## config.mk

```make
export PLATFORM = ihp-sg13g2
export DESIGN_NAME = cacheline_adaptor
export DESIGN_NICKNAME = d
export VERILOG_FILES = /design/src/rtl/cache_pkg.sv /design/src/rtl/cacheline_adaptor.sv
export SDC_FILE = /design/constraint.sdc
export NUM_CORES = 1
export LEC_CHECK = 0
export BUFFER_PORTS_ARGS = -buffer_cell sg13g2_buf_2
export CAP_MARGIN = 20
export CORE_AREA = 18 18 301 304
export DETAILED_ROUTE_END_ITERATION = 8
export DIE_AREA = 0 0 319 322
export PLACE_DENSITY = 0.81
export SETUP_SLACK_MARGIN = 0.1
export SYNTH_ARGS = -nofsm -noshare
export SYNTH_HDL_FRONTEND = slang
export SYNTH_SLANG_ARGS = --single-unit
```

## constraint.sdc

```tcl
create_clock -name clk -period 2.3 [get_ports clk]
set_input_delay 0.69 -clock clk [delete_from_list [all_inputs] [get_ports clk]]
set_output_delay 0.69 -clock clk [all_outputs]
set_load 0.05 [all_outputs]
```

## src/rtl/cache_pkg.sv

```systemverilog
// Shared constants and state type for the cache-to-memory line adaptor.
package cache_pkg;

  localparam int S_LINE     = 256;
  localparam int S_BEAT     = 64;
  localparam int S_ADDR     = 32;
  localparam int BURST_LEN  = S_LINE / S_BEAT;
  localparam int LINE_OFF_W = $clog2(S_LINE / 8);
  localparam int BEAT_OFF_W = $clog2(S_BEAT / 8);
  localparam int CNT_W      = $clog2(BURST_LEN);

  typedef enum logic [1:0] {
    IDLE = 2'd0,
    RD   = 2'd1,
    WR   = 2'd2,
    DONE = 2'd3
  } adaptor_state_t;

endpackage

```

## src/rtl/cacheline_adaptor.sv

```systemverilog
// Converts 256-bit cache line fills/write-backs into four-beat 64-bit memory bursts.
// Optional: define CACHELINE_ADAPTOR_CWF_EN for critical-word-first line fills.
module cacheline_adaptor
  import cache_pkg::*;
#(
  parameter int S_LINE = cache_pkg::S_LINE,
  parameter int S_BEAT = cache_pkg::S_BEAT,
  parameter int S_ADDR = cache_pkg::S_ADDR
) (
  input  logic              clk,
  input  logic              rst,
  input  logic [S_LINE-1:0] line_i,
  output logic [S_LINE-1:0] line_o,
  input  logic [S_ADDR-1:0] address_i,
  input  logic              read_i,
  input  logic              write_i,
  output logic              resp_o,
  input  logic [S_BEAT-1:0] burst_i,
  output logic [S_BEAT-1:0] burst_o,
  output logic [S_ADDR-1:0] address_o,
  output logic              read_o,
  output logic              write_o,
  input  logic              resp_i
);

  localparam int BURST_LEN  = S_LINE / S_BEAT;
  localparam int LINE_OFF_W = $clog2(S_LINE / 8);
  localparam int BEAT_OFF_W = $clog2(S_BEAT / 8);
  localparam int CNT_W      = $clog2(BURST_LEN);

  typedef logic [BURST_LEN-1:0][S_BEAT-1:0] line_t;

  adaptor_state_t    state_q, state_d;
  logic [CNT_W-1:0]  cnt_q, cnt_d;
  logic [CNT_W-1:0]  start_q, start_d;
  logic [S_ADDR-1:0] addr_q, addr_d;
  line_t             rline_q, rline_d;
  line_t             wline_q, wline_d;
  logic              last_beat;

  // Low address bits are discarded by the alignment below.
  logic unused_addr_bits;
  assign unused_addr_bits = ^address_i[LINE_OFF_W-1:0];

  // The burst ends when the counter is about to return to its starting slot.
  assign last_beat = resp_i && (CNT_W'(cnt_q + 1'b1) == start_q);

  always_comb begin
    // NOTE: every signal gets its hold value first so no path leaves it unassigned (no latches).
    state_d = state_q;
    cnt_d   = cnt_q;
    start_d = start_q;
    addr_d  = addr_q;
    rline_d = rline_q;
    wline_d = wline_q;

    unique case (state_q)
      IDLE: begin
        if (write_i) begin
          addr_d  = {address_i[S_ADDR-1:LINE_OFF_W], {LINE_OFF_W{1'b0}}};
          wline_d = line_i;
          cnt_d   = '0;
          start_d = '0;
          state_d = WR;
        end else if (read_i) begin
`ifdef CACHELINE_ADAPTOR_CWF_EN
          addr_d  = {address_i[S_ADDR-1:BEAT_OFF_W], {BEAT_OFF_W{1'b0}}};
          cnt_d   = address_i[LINE_OFF_W-1:BEAT_OFF_W];
          start_d = address_i[LINE_OFF_W-1:BEAT_OFF_W];
`else
          addr_d  = {address_i[S_ADDR-1:LINE_OFF_W], {LINE_OFF_W{1'b0}}};
          cnt_d   = '0;
          start_d = '0;
`endif
          state_d = RD;
        end
      end
      RD: begin
        if (resp_i) begin
          rline_d[cnt_q] = burst_i;
          cnt_d          = CNT_W'(cnt_q + 1'b1);
          if (last_beat) state_d = DONE;
        end
      end
      WR: begin
        if (resp_i) begin
          cnt_d = CNT_W'(cnt_q + 1'b1);
          if (last_beat) state_d = DONE;
        end
      end
      DONE: state_d = IDLE;
    endcase
  end

  // NOTE: the line registers are datapath but are reset too, because line_o must read 0 after reset.
  always_ff @(posedge clk or negedge rst) begin
    if (!rst) begin
      state_q <= IDLE;
      cnt_q   <= '0;
      start_q <= '0;
      addr_q  <= '0;
      rline_q <= '0;
      wline_q <= '0;
    end else begin
      // NOTE: non-blocking assignments so every register samples the pre-edge values.
      state_q <= state_d;
      cnt_q   <= cnt_d;
      start_q <= start_d;
      addr_q  <= addr_d;
      rline_q <= rline_d;
      wline_q <= wline_d;
    end
  end

  assign read_o    = (state_q == RD);
  assign write_o   = (state_q == WR);
  assign resp_o    = (state_q == DONE);
  assign address_o = addr_q;
  assign line_o    = rline_q;
  assign burst_o   = (state_q == WR) ? wline_q[cnt_q] : '0;

endmodule

```

== Word-level counts from Yosys, hierarchy flattened ==
Index checks and enable logic that the tools add are counted.

* Multiplexer cells: 17
* Magnitude comparators: 2
* $add $sub $neg: 1
* Eq/ne operators: 7
* Reductions and logical operators: 11

{| class="wikitable"
|+ Operator list
! operator !! number
|-
| bitwise mux 256 bit || 1
|-
| 2-to-1 mux 64 bit || 3
|-
| binary-select mux 64 bit (select 2 bit) || 1
|-
| demux 64 bit (select 2 bit) || 1
|-
| 2-to-1 mux 32 bit || 2
|-
| 2-to-1 mux 2 bit || 7
|-
| one-hot mux 2 bit (3 select lines) || 1
|-
| AND reduction 2 bit || 3
|-
| AND reduction 3 bit || 2
|-
| == test 2 bit (second input constant) || 2
|-
| inequality test 2 x 1 -> 1 bit (second input constant) || 2
|-
| one-hot mux 2 bit (2 select lines) || 1
|-
| nonzero test 2 bit || 2
|-
| less-than comparator 2 x 3 -> 1 bit (second input constant) || 1
|-
| inequality test 3 bit (second input constant) || 1
|-
| adder 2 x 1 -> 2 bit (second input constant) || 1
|-
| == test 2 x 1 -> 1 bit (second input constant) || 1
|-
| == test 2 bit || 1
|-
| >= comparator 2 x 1 -> 1 bit (second input constant) || 1
|-
| logical AND 1 bit || 2
|-
| logical NOT 2 bit || 1
|-
| OR reduction 2 bit || 1
|}

* Flip-flop bits (word level): 550
* Input bits: 357
* Logic and storage cells: 50

== Depth between registers and ports, before layout ==
Gate-level depths: netlist of the first run.

* Word-level depth: 6
* Gate-level depth with buffers: 7
* Mapped depth without buffers: 3

== Worst setup path after synthesis of the first run ==
No wires, ideal clock.

* Kind: register to output
* Start: register cnt_q[1]
* End: output port burst_o[11]
* Required time: 1.610 ns
* Cell stages (with the launch flop): 6
* Data arrival time: 0.973 ns
* Setup slack: 0.637 ns
* Path through: dfrbpq_1 -> buf_2 -> buf_8 -> buf_4 -> mux4_1 -> and2_1

* Word-level cells in the longest chain between the ends: 3

{| class="wikitable"
|+ Ends and longest elaborated chain
! item !! line !! text
|-
| from (decl) || cacheline_adaptor.sv:34 || <nowiki>logic [CNT_W-1:0] cnt_q, cnt_d;</nowiki>
|-
| from (signal assigned) || cacheline_adaptor.sv:107 || <nowiki>cnt_q <= cnt_d;</nowiki>
|-
| binary-select mux 64 bit (select 2 bit) || cacheline_adaptor.sv:120 || <nowiki>assign burst_o = (state_q == WR) ? wline_q[cnt_q] : '0;</nowiki>
|-
| 2-to-1 mux 64 bit (not written as such) || cacheline_adaptor.sv:120 ||
|-
| 2-to-1 mux 64 bit || cacheline_adaptor.sv:120 ||
|-
| to (decl) || cacheline_adaptor.sv:19 || <nowiki>output logic [S_BEAT-1:0] burst_o,</nowiki>
|}

Every way passes these cells. The select of a mux whose other input is x is not followed.

== Worst setup path after layout of the first run ==
* Start: register cnt_q[1]
* End: output port burst_o[24]

Same word-level chain as after synthesis.

==> run_results.csv, run 1 <==
group,metric,value,unit
run_status,status,"complete, but fails checks",
run_status,violations,"fanout limit",
finish,register_area,26600,um^2
global_route,grt.total_usage,12.1,%
worst_hold_path,min_path_type,"reg -> reg",
detailed_routing,highest_layer,"Metal5",
synth,ys_seq_area_share,64.4,%
finish,finalNonFillerCells,2299,
detailed_routing,drc,0,
clock_network,clk_latency,0.33,ns
die,core-area,80200,um^2
timing,slew_headroom,86.1,%
detailed_routing,dr_wl_metal3,49700,um
worst_setup_path,required,1.61,ns
clock_network,cts_root_buf,"buf_16",
timing,finClkSkew,0.00995,ns
synth,yosysTopAreaCellShare,64.4,%
timing,setup-tns-final,0,ns
die,row_count,75,
timing,fin_ws,0.196,ns
timing,drv_fanout,1,
clock_network,cts_tree,"built",
power_and_ir_drop,total_leakage_power,2240,nW
timing,final-hold-violation-count,0,
finish,fin_area,52700,um^2
detailed_routing,ant_nets,0,
clock_network,clockBufferDepth,3,
detailed_routing,firstDrtPassIters,5,
synth,yosys.area.top_type,"dfrbpq_1",
worst_setup_path,setup.worst_path.class,"reg -> out",
clock_network,h-tree-depth,4,
worst_setup_path,cp_max_fo,8,
clock_network,numCtsBuffers,85,
global_route,grt_max_degree,17,
detailed_routing,via_count,14600,
global_route,antenna_found_initial,0,
timing,fin_crit_sh,91.5,%
power_and_ir_drop,total_power,43.7,mW
finish,syn2layout_area_growth,27.6,%
die,start_util,51.6,%
worst_setup_path,crit_path_start_kind,"flip-flop",
synth,ys_seq_elements,543,
placed_design,port_buffers,701,
worst_setup_path,critPathArrivalTime,1.41,ns
detailed_routing,wl_per_cell,42.9,um
detailed_routing,first_iter_violations,765,
synth,syn_avg_cell_area,30.8,um^2
detailed_routing,totalWireLength,98600,um
timing,tightest_slew,0.347,ns
detailed_routing,viasPerCell,6.34,
die,ioPinCount,712,
die,die_y,322,um
timing,rsz0062_at_grt,"false",
die,taps,0,
global_route,grt_pass1_vias,16300,
worst_setup_path,worstSetupEndpointType,"primary output",
synth,syn_area,41300,um^2
die,die_area,103000,um^2
timing,slew_viol_final,0,
detailed_routing,wl_metal4,1790,um
placed_design,preCtsSetupSlack,0.230,ns
finish,nets,2645,
synth,ys_types,23,
finish,nFillCells,3247,
synth,synth_area_leaders,"dfrbpq_1 (64%), mux2_1 (24%), mux4_1 (5.9%), buf_8 (1.5%), and2_1 (1.4%)",
die,die_w,319,um
run,max_cap_violations,0,
timing,finalSetupViolCount,0,
placed_design,placed_area,48300,um^2
power_and_ir_drop,pwr_density_cell,829,nW/um^2
clock_network,clk_pin_slew_worst_paths,0.03,ns
global_route,grt_pass1_wl,139000,um
timing,post-route-min-period,2.10,ns
placed_design,hpwlAfterDp,79100,um
finish,multi_input_area,13100,um^2
placed_design,gp_congestion,0.649,
finish,num_antenna_cells,0,
synth,yosys_warnings,1,
finish,drive_gt1_share,37.3,%
synth,syn-instance-count,1340,
global_route,overflow,0,
timing,fmax,475,MHz
clock_network,cts.sink_count,543,
placed_design,place_inst,2200,
synth,synthFlopType,"dfrbpq_1",
power_and_ir_drop,ir_worst_vdd,0.0155,V
detailed_routing,wl_metal2,47000,um
-- sequential cells by signal (all words and copies together), names as in the netlist --
| name | count |
|---|---|
| line_o | 256 |
| wline_q | 256 |
| address_o | 27 |
| cnt_q | 2 |
| state_q | 2 |
-- synth_stat cells, drive strengths merged (2+ instances only) --
cell    instances
nor3            5
buf            93
inv             6
dfrbpq        543
nand2b          2
nor2            5
nor2b           3
mux2          539
nand2           2
and2           66
a21oi           4
mux4           64
a221oi          2
-- cells in the final DEF (no fill, tap or decap), drive strengths merged --
cell type	synthesis	layout
buf	93	1047
a221oi	2	2
nor2	5	5
nor4	1	1
dfrbpq	543	543
a22oi	1	1
mux2	539	539
nor2b	3	3
and2	66	66
a21oi	4	4
mux4	64	64
inv	6	7
nand2b	2	2
o21ai	1	1
nand2	2	2
tielo	1	5
nor3	5	5
nand3b	1	1
nand3	1	1
-- worst paths after layout --
check | start | slack [ns] | endpoint | cells after the start
worst max-delay path | cnt_q[1]$_DFFE_PN0P_ | 0.20 | burst_o[24] | 4
max in group asynchronous | rst | 0.90 | line_o[162]$_DFFE_PN0P_ | 4
worst min-delay path | address_o[25]$_DFFE_PN0P_ | 0.31 | address_o[25]$_DFFE_PN0P_ | 1
min in group asynchronous | rst | 0.79 | address_o[16]$_DFFE_PN0P_ | 2
worst max register to register | state_q[1]$_DFFE_PN0P_ | 0.66 | line_o[226]$_DFFE_PN0P_ | 6
worst min register to register | address_o[25]$_DFFE_PN0P_ | 0.31 | address_o[25]$_DFFE_PN0P_ | 1
-- routing by layer --
| layer | GRT usage (%) | vias up |
|---|---|---|
| Metal1 | - | 7285 |
| Metal2 | 26.9 | 7078 |
| Metal3 | 21.7 | 205 |
| Metal4 | 0.151 | 2 |
| Metal5 | 0.0232 | - |
-- repair_timing --
item | in CTS | in global routing
resized for setup | 7 | 4
setup buffers | 0 | 1
hold buffers | 0 | 0
endpoints found under the setup margin | 48 | 28
-- stage by stage --
| step | hold WS [ns] | utilization [%] |
|---|---|---|
| 3_5_place_dp | 0.309 | 60.2 |
| 6_report | 0.313 | 65.8 |
| 4_1_cts | 0.316 | 65.8 |
| 5_1_grt | 0.321 | 65.8 |
| 3_3_place_gp | 0.307 | 60.2 |
| 2_1_floorplan | 0.298 | - |
-- power by group --
| part | internal [mW] | total, mW | switching [mW] |
|---|---|---|---|
| Combinational | 5.98 | 13.8 | 7.83 |
| Clock | 6.12 | 8.99 | 2.88 |
| Sequential | 19.0 | 20.9 | 1.85 |
-- cell type report --
class	instances	area share, %
Sequential cell	543	50.5
Multi-Input combinational cell	697	24.9
Timing Repair Buffer	950	16.2
Clock buffer	97	8.34
Tie cell	5	0.0688
Inverter	6	0.0619
Clock inverter	1	0.0103
-- worst max-delay path, stage by stage, from the launching register on --
cell and delay (ns):
dfrbpq_2 0.28, buf_2 0.25, mux4_1 0.31, and2_1 0.11, buf_2 0.14
-- logic make-up after synthesis --
group / count (synthesis) / synth area share, %
AO/OA/AOI/OAI: 8 / 0.206
buffers and inverters: 99 / 3.88
flip-flops: 543 / 64.4
multiplexers: 603 / 29.6
other: 1 / 0.0176
AND/OR/NAND/NOR: 86 / 1.96
Note: power is estimated with default switching activity, not from simulation.
==> inputs of run 2 (changes only) <==
--- a/config.mk
+++ b/config.mk
@@ -5,12 +5,13 @@
 export SDC_FILE = /design/constraint.sdc
 export NUM_CORES = 1
 export LEC_CHECK = 0
+export ABC_AREA = 1
 export BUFFER_PORTS_ARGS = -buffer_cell sg13g2_buf_2
 export CAP_MARGIN = 20
-export CORE_AREA = 18 18 301 304
+export CORE_AREA = 18 18 309 312
 export DETAILED_ROUTE_END_ITERATION = 8
-export DIE_AREA = 0 0 319 322
-export PLACE_DENSITY = 0.81
+export DIE_AREA = 0 0 327 330
+export PLACE_DENSITY = 0.8
 export SETUP_SLACK_MARGIN = 0.1
 export SYNTH_ARGS = -nofsm -noshare
 export SYNTH_HDL_FRONTEND = slang
==> run 2 against run 1 <==
  * Total power increased by 1.2%
  * Synthesized cell count is 52% higher
  * Non-clock buffer count rose by 105
  * Critical endpoint is now burst_o[38]
  * Critical path depth rose by 4
  * Highest routed layer unchanged
  * The run still ends with fanout limit unresolved
  * Combinational power is 4% higher
  * Largest cell class unchanged
==> run_results.csv, run 2 <==
group,metric,value,unit
global_route,grt_pass1_wl,158000,um
synth,netlist_top_cells_count,"dfrbpq_1 (543), nor2_1 (266), a21oi_1 (209)",
detailed_routing,ant_nets,0,
worst_setup_path,cp_max_fo,8,
clock_network,clk_latency,0.33,ns
timing,post-route-min-period,2.14,ns
synth,syn_avg_cell_area,21.5,um^2
worst_setup_path,crit_path_start_kind,"flip-flop",
power_and_ir_drop,ir_worst_vdd,0.0293,V
global_route,grt_max_degree,17,
detailed_routing,viasPerCell,6.33,
global_route,use_metal4,0.907,%
clock_network,numCtsBuffers,85,
timing,slew_viol_final,0,
worst_setup_path,worstSetupEndpointType,"primary output",
finish,nets,3388,
synth,yosysTopAreaCellShare,61.1,%
timing,setup-tns-final,0,ns
clock_network,postCtsHoldBufs,0,
synth,yosys_warnings,1,
detailed_routing,wl_per_cell,36.2,um
detailed_routing,firstDrtPassIters,5,
finish,layout_commonest_cell,"buf_2",
synth,yosys.area.top_type,"dfrbpq_1",
die,die_area,108000,um^2
clock_network,clk_pin_slew_worst_paths,0.02,ns
die,die_y,330,um
die,die_w,327,um
placed_design,port_buffers,701,
finish,finalNonFillerCells,3042,
finish,drive_gt1_share,37.9,%
finish,register_area,26600,um^2
global_route,grt.total_usage,12.8,%
placed_design,gp_congestion,0.607,
die,ioPinCount,712,
detailed_routing,drc,0,
timing,tightest_slew,0.416,ns
timing,final-hold-violation-count,0,
clock_network,cts.sink_count,543,
run_status,status,"complete, but fails checks",
timing,drv_fanout,1,
worst_setup_path,required,1.61,ns
timing,finalSetupViolCount,0,
clock_network,h-tree-depth,4,
synth,syn-instance-count,2031,
clock_network,cts_tree,"built",
worst_setup_path,critPathArrivalTime,1.45,ns
timing,finClkSkew,0.00647,ns
die,core-area,84500,um^2
run,max_cap_violations,0,
timing,fmax,467,MHz
global_route,grt_pass1_vias,19600,
synth,ys_seq_area_share,61.1,%
detailed_routing,via_count,19300,
finish,num_antenna_cells,0,
timing,slew_headroom,83.4,%
clock_network,cts_root_buf,"buf_16",
timing,rsz0062_at_grt,"true",
synth,ys_types,24,
finish,nFillCells,3726,
finish,multi_input_area,13100,um^2
global_route,metal3_usage,18.4,%
power_and_ir_drop,total_leakage_power,2370,nW
finish,syn2layout_area_growth,26.1,%
die,taps,0,
detailed_routing,totalWireLength,110000,um
global_route,antenna_found_initial,0,
global_route,busiest_layer,"Metal2",
worst_hold_path,min_path_type,"reg -> reg",
timing,fin_crit_sh,93.2,%
power_and_ir_drop,pwr_density_cell,805,nW/um^2
finish,mostFrequentLayoutCells,"buf_2 (721), dfrbpq_1 (541), nor2_1 (266)",
placed_design,hpwlAfterDp,87500,um
run_status,violations,"fanout limit",
global_route,overflow,0,
worst_setup_path,setup.worst_path.class,"reg -> out",
die,start_util,51.5,%
clock_network,clockBufferDepth,3,
synth,syn_area,43600,um^2
synth,synth.most_common_cell,"dfrbpq_1",
global_route,use_metal2,33.7,%
placed_design,place_inst,2938,
detailed_routing,first_iter_violations,1356,
synth,ys_seq_elements,543,
die,row_count,77,
synth,synthFlopType,"dfrbpq_1",
synth,synth_area_leaders,"dfrbpq_1 (61%), mux2_1 (8.0%), a21oi_2 (5.9%), nor2_1 (4.4%), a21oi_1 (4.4%)",
-- run 2: worst paths after layout --
check | from | endpoint | slack [ns] | depth (start not counted)
worst max-delay path | cnt_q[0]$_DFFE_PN0P_ | burst_o[38] | 0.16 | 8
worst min-delay path | address_o[27]$_DFFE_PN0P_ | address_o[27]$_DFFE_PN0P_ | 0.28 | 2
worst max register to register | cnt_q[0]$_DFFE_PN0P_ | line_o[79]$_DFFE_PN0P_ | 0.74 | 10
worst min register to register | address_o[27]$_DFFE_PN0P_ | address_o[27]$_DFFE_PN0P_ | 0.28 | 2
max in group asynchronous | rst | wline_q[107]$_DFFE_PN0P_ | 0.91 | 7
min in group asynchronous | rst | line_o[166]$_DFFE_PN0P_ | 0.76 | 2
-- run 2: through the flow --
| stage | setup slack, ns | hold slack [ns] | util (%) | power, mW | instance area (um^2) |
|---|---|---|---|---|---|
| after global routing | 0.0309 | 0.300 | 65.0 | 45.7 | 54900 |
| after detailed placement | 0.279 | 0.281 | 59.1 | 34.7 | 50000 |
| after CTS | 0.108 | 0.289 | 64.6 | 43.9 | 54600 |
| final | 0.157 | 0.284 | 65.0 | 44.2 | 54900 |
| after global placement | 0.307 | 0.278 | 59.1 | 34.2 | 50000 |
| after floorplan | 0.620 | 0.269 | - | 30.2 | 43600 |
-- run 2: critical path: stages (launching register included) --
cell and delay (ns):
dfrbpq_2 0.21, nand2_2 0.07, inv_4 0.07, buf_8 0.10, buf_4 0.13, buf_4 0.13
a22oi_1 0.11, a21oi_1 0.13, buf_4 0.17
-- run 2: cell type report --
type | count | share of cell area, %
repair buffers | 1055 | 18.1
tie cells | 5 | 0.0661
inverters | 160 | 1.62
clock buffers | 97 | 8.01
clock inverters | 1 | 0.00991
flip-flops and latches | 543 | 48.4
multi-input cells | 1181 | 23.8
-- run 2: metal layers --
layer	wire length [um]	vias up	share of wire (%)
Metal3	44100	708	40
Metal5	23	-	0.021
Metal2	59900	9302	54
Metal1	-	9243	-
Metal4	5970	4	5.4
-- run 2: kinds of logic (layout without fill, tap and decap cells) --
logic type | after synthesis | after routing | share of synthesized area (%)
mux | 192 | 192 | 8.00
simple gates | 446 | 446 | 8.00
flops | 543 | 543 | 61.1
xor+xnor | 2 | 2 | 0.0666
buf+inv | 306 | 1313 | 9.13
compound gates | 541 | 541 | 13.7
other cells | 1 | 5 | 0.0167
-- run 2: power by group --
part           internal, mW  total [mW]  switching (mW)
logic                  5.00        14.4            9.40
clock network          6.12        9.04            2.92
registers              19.0        20.8            1.79
total                  30.1        44.2            14.1
-- run 2: what timing repair did --
item	CTS	global route
setup buffers	3	3
pin swaps	1	1
resized for setup	35	57
setup endpoints to repair	64	60
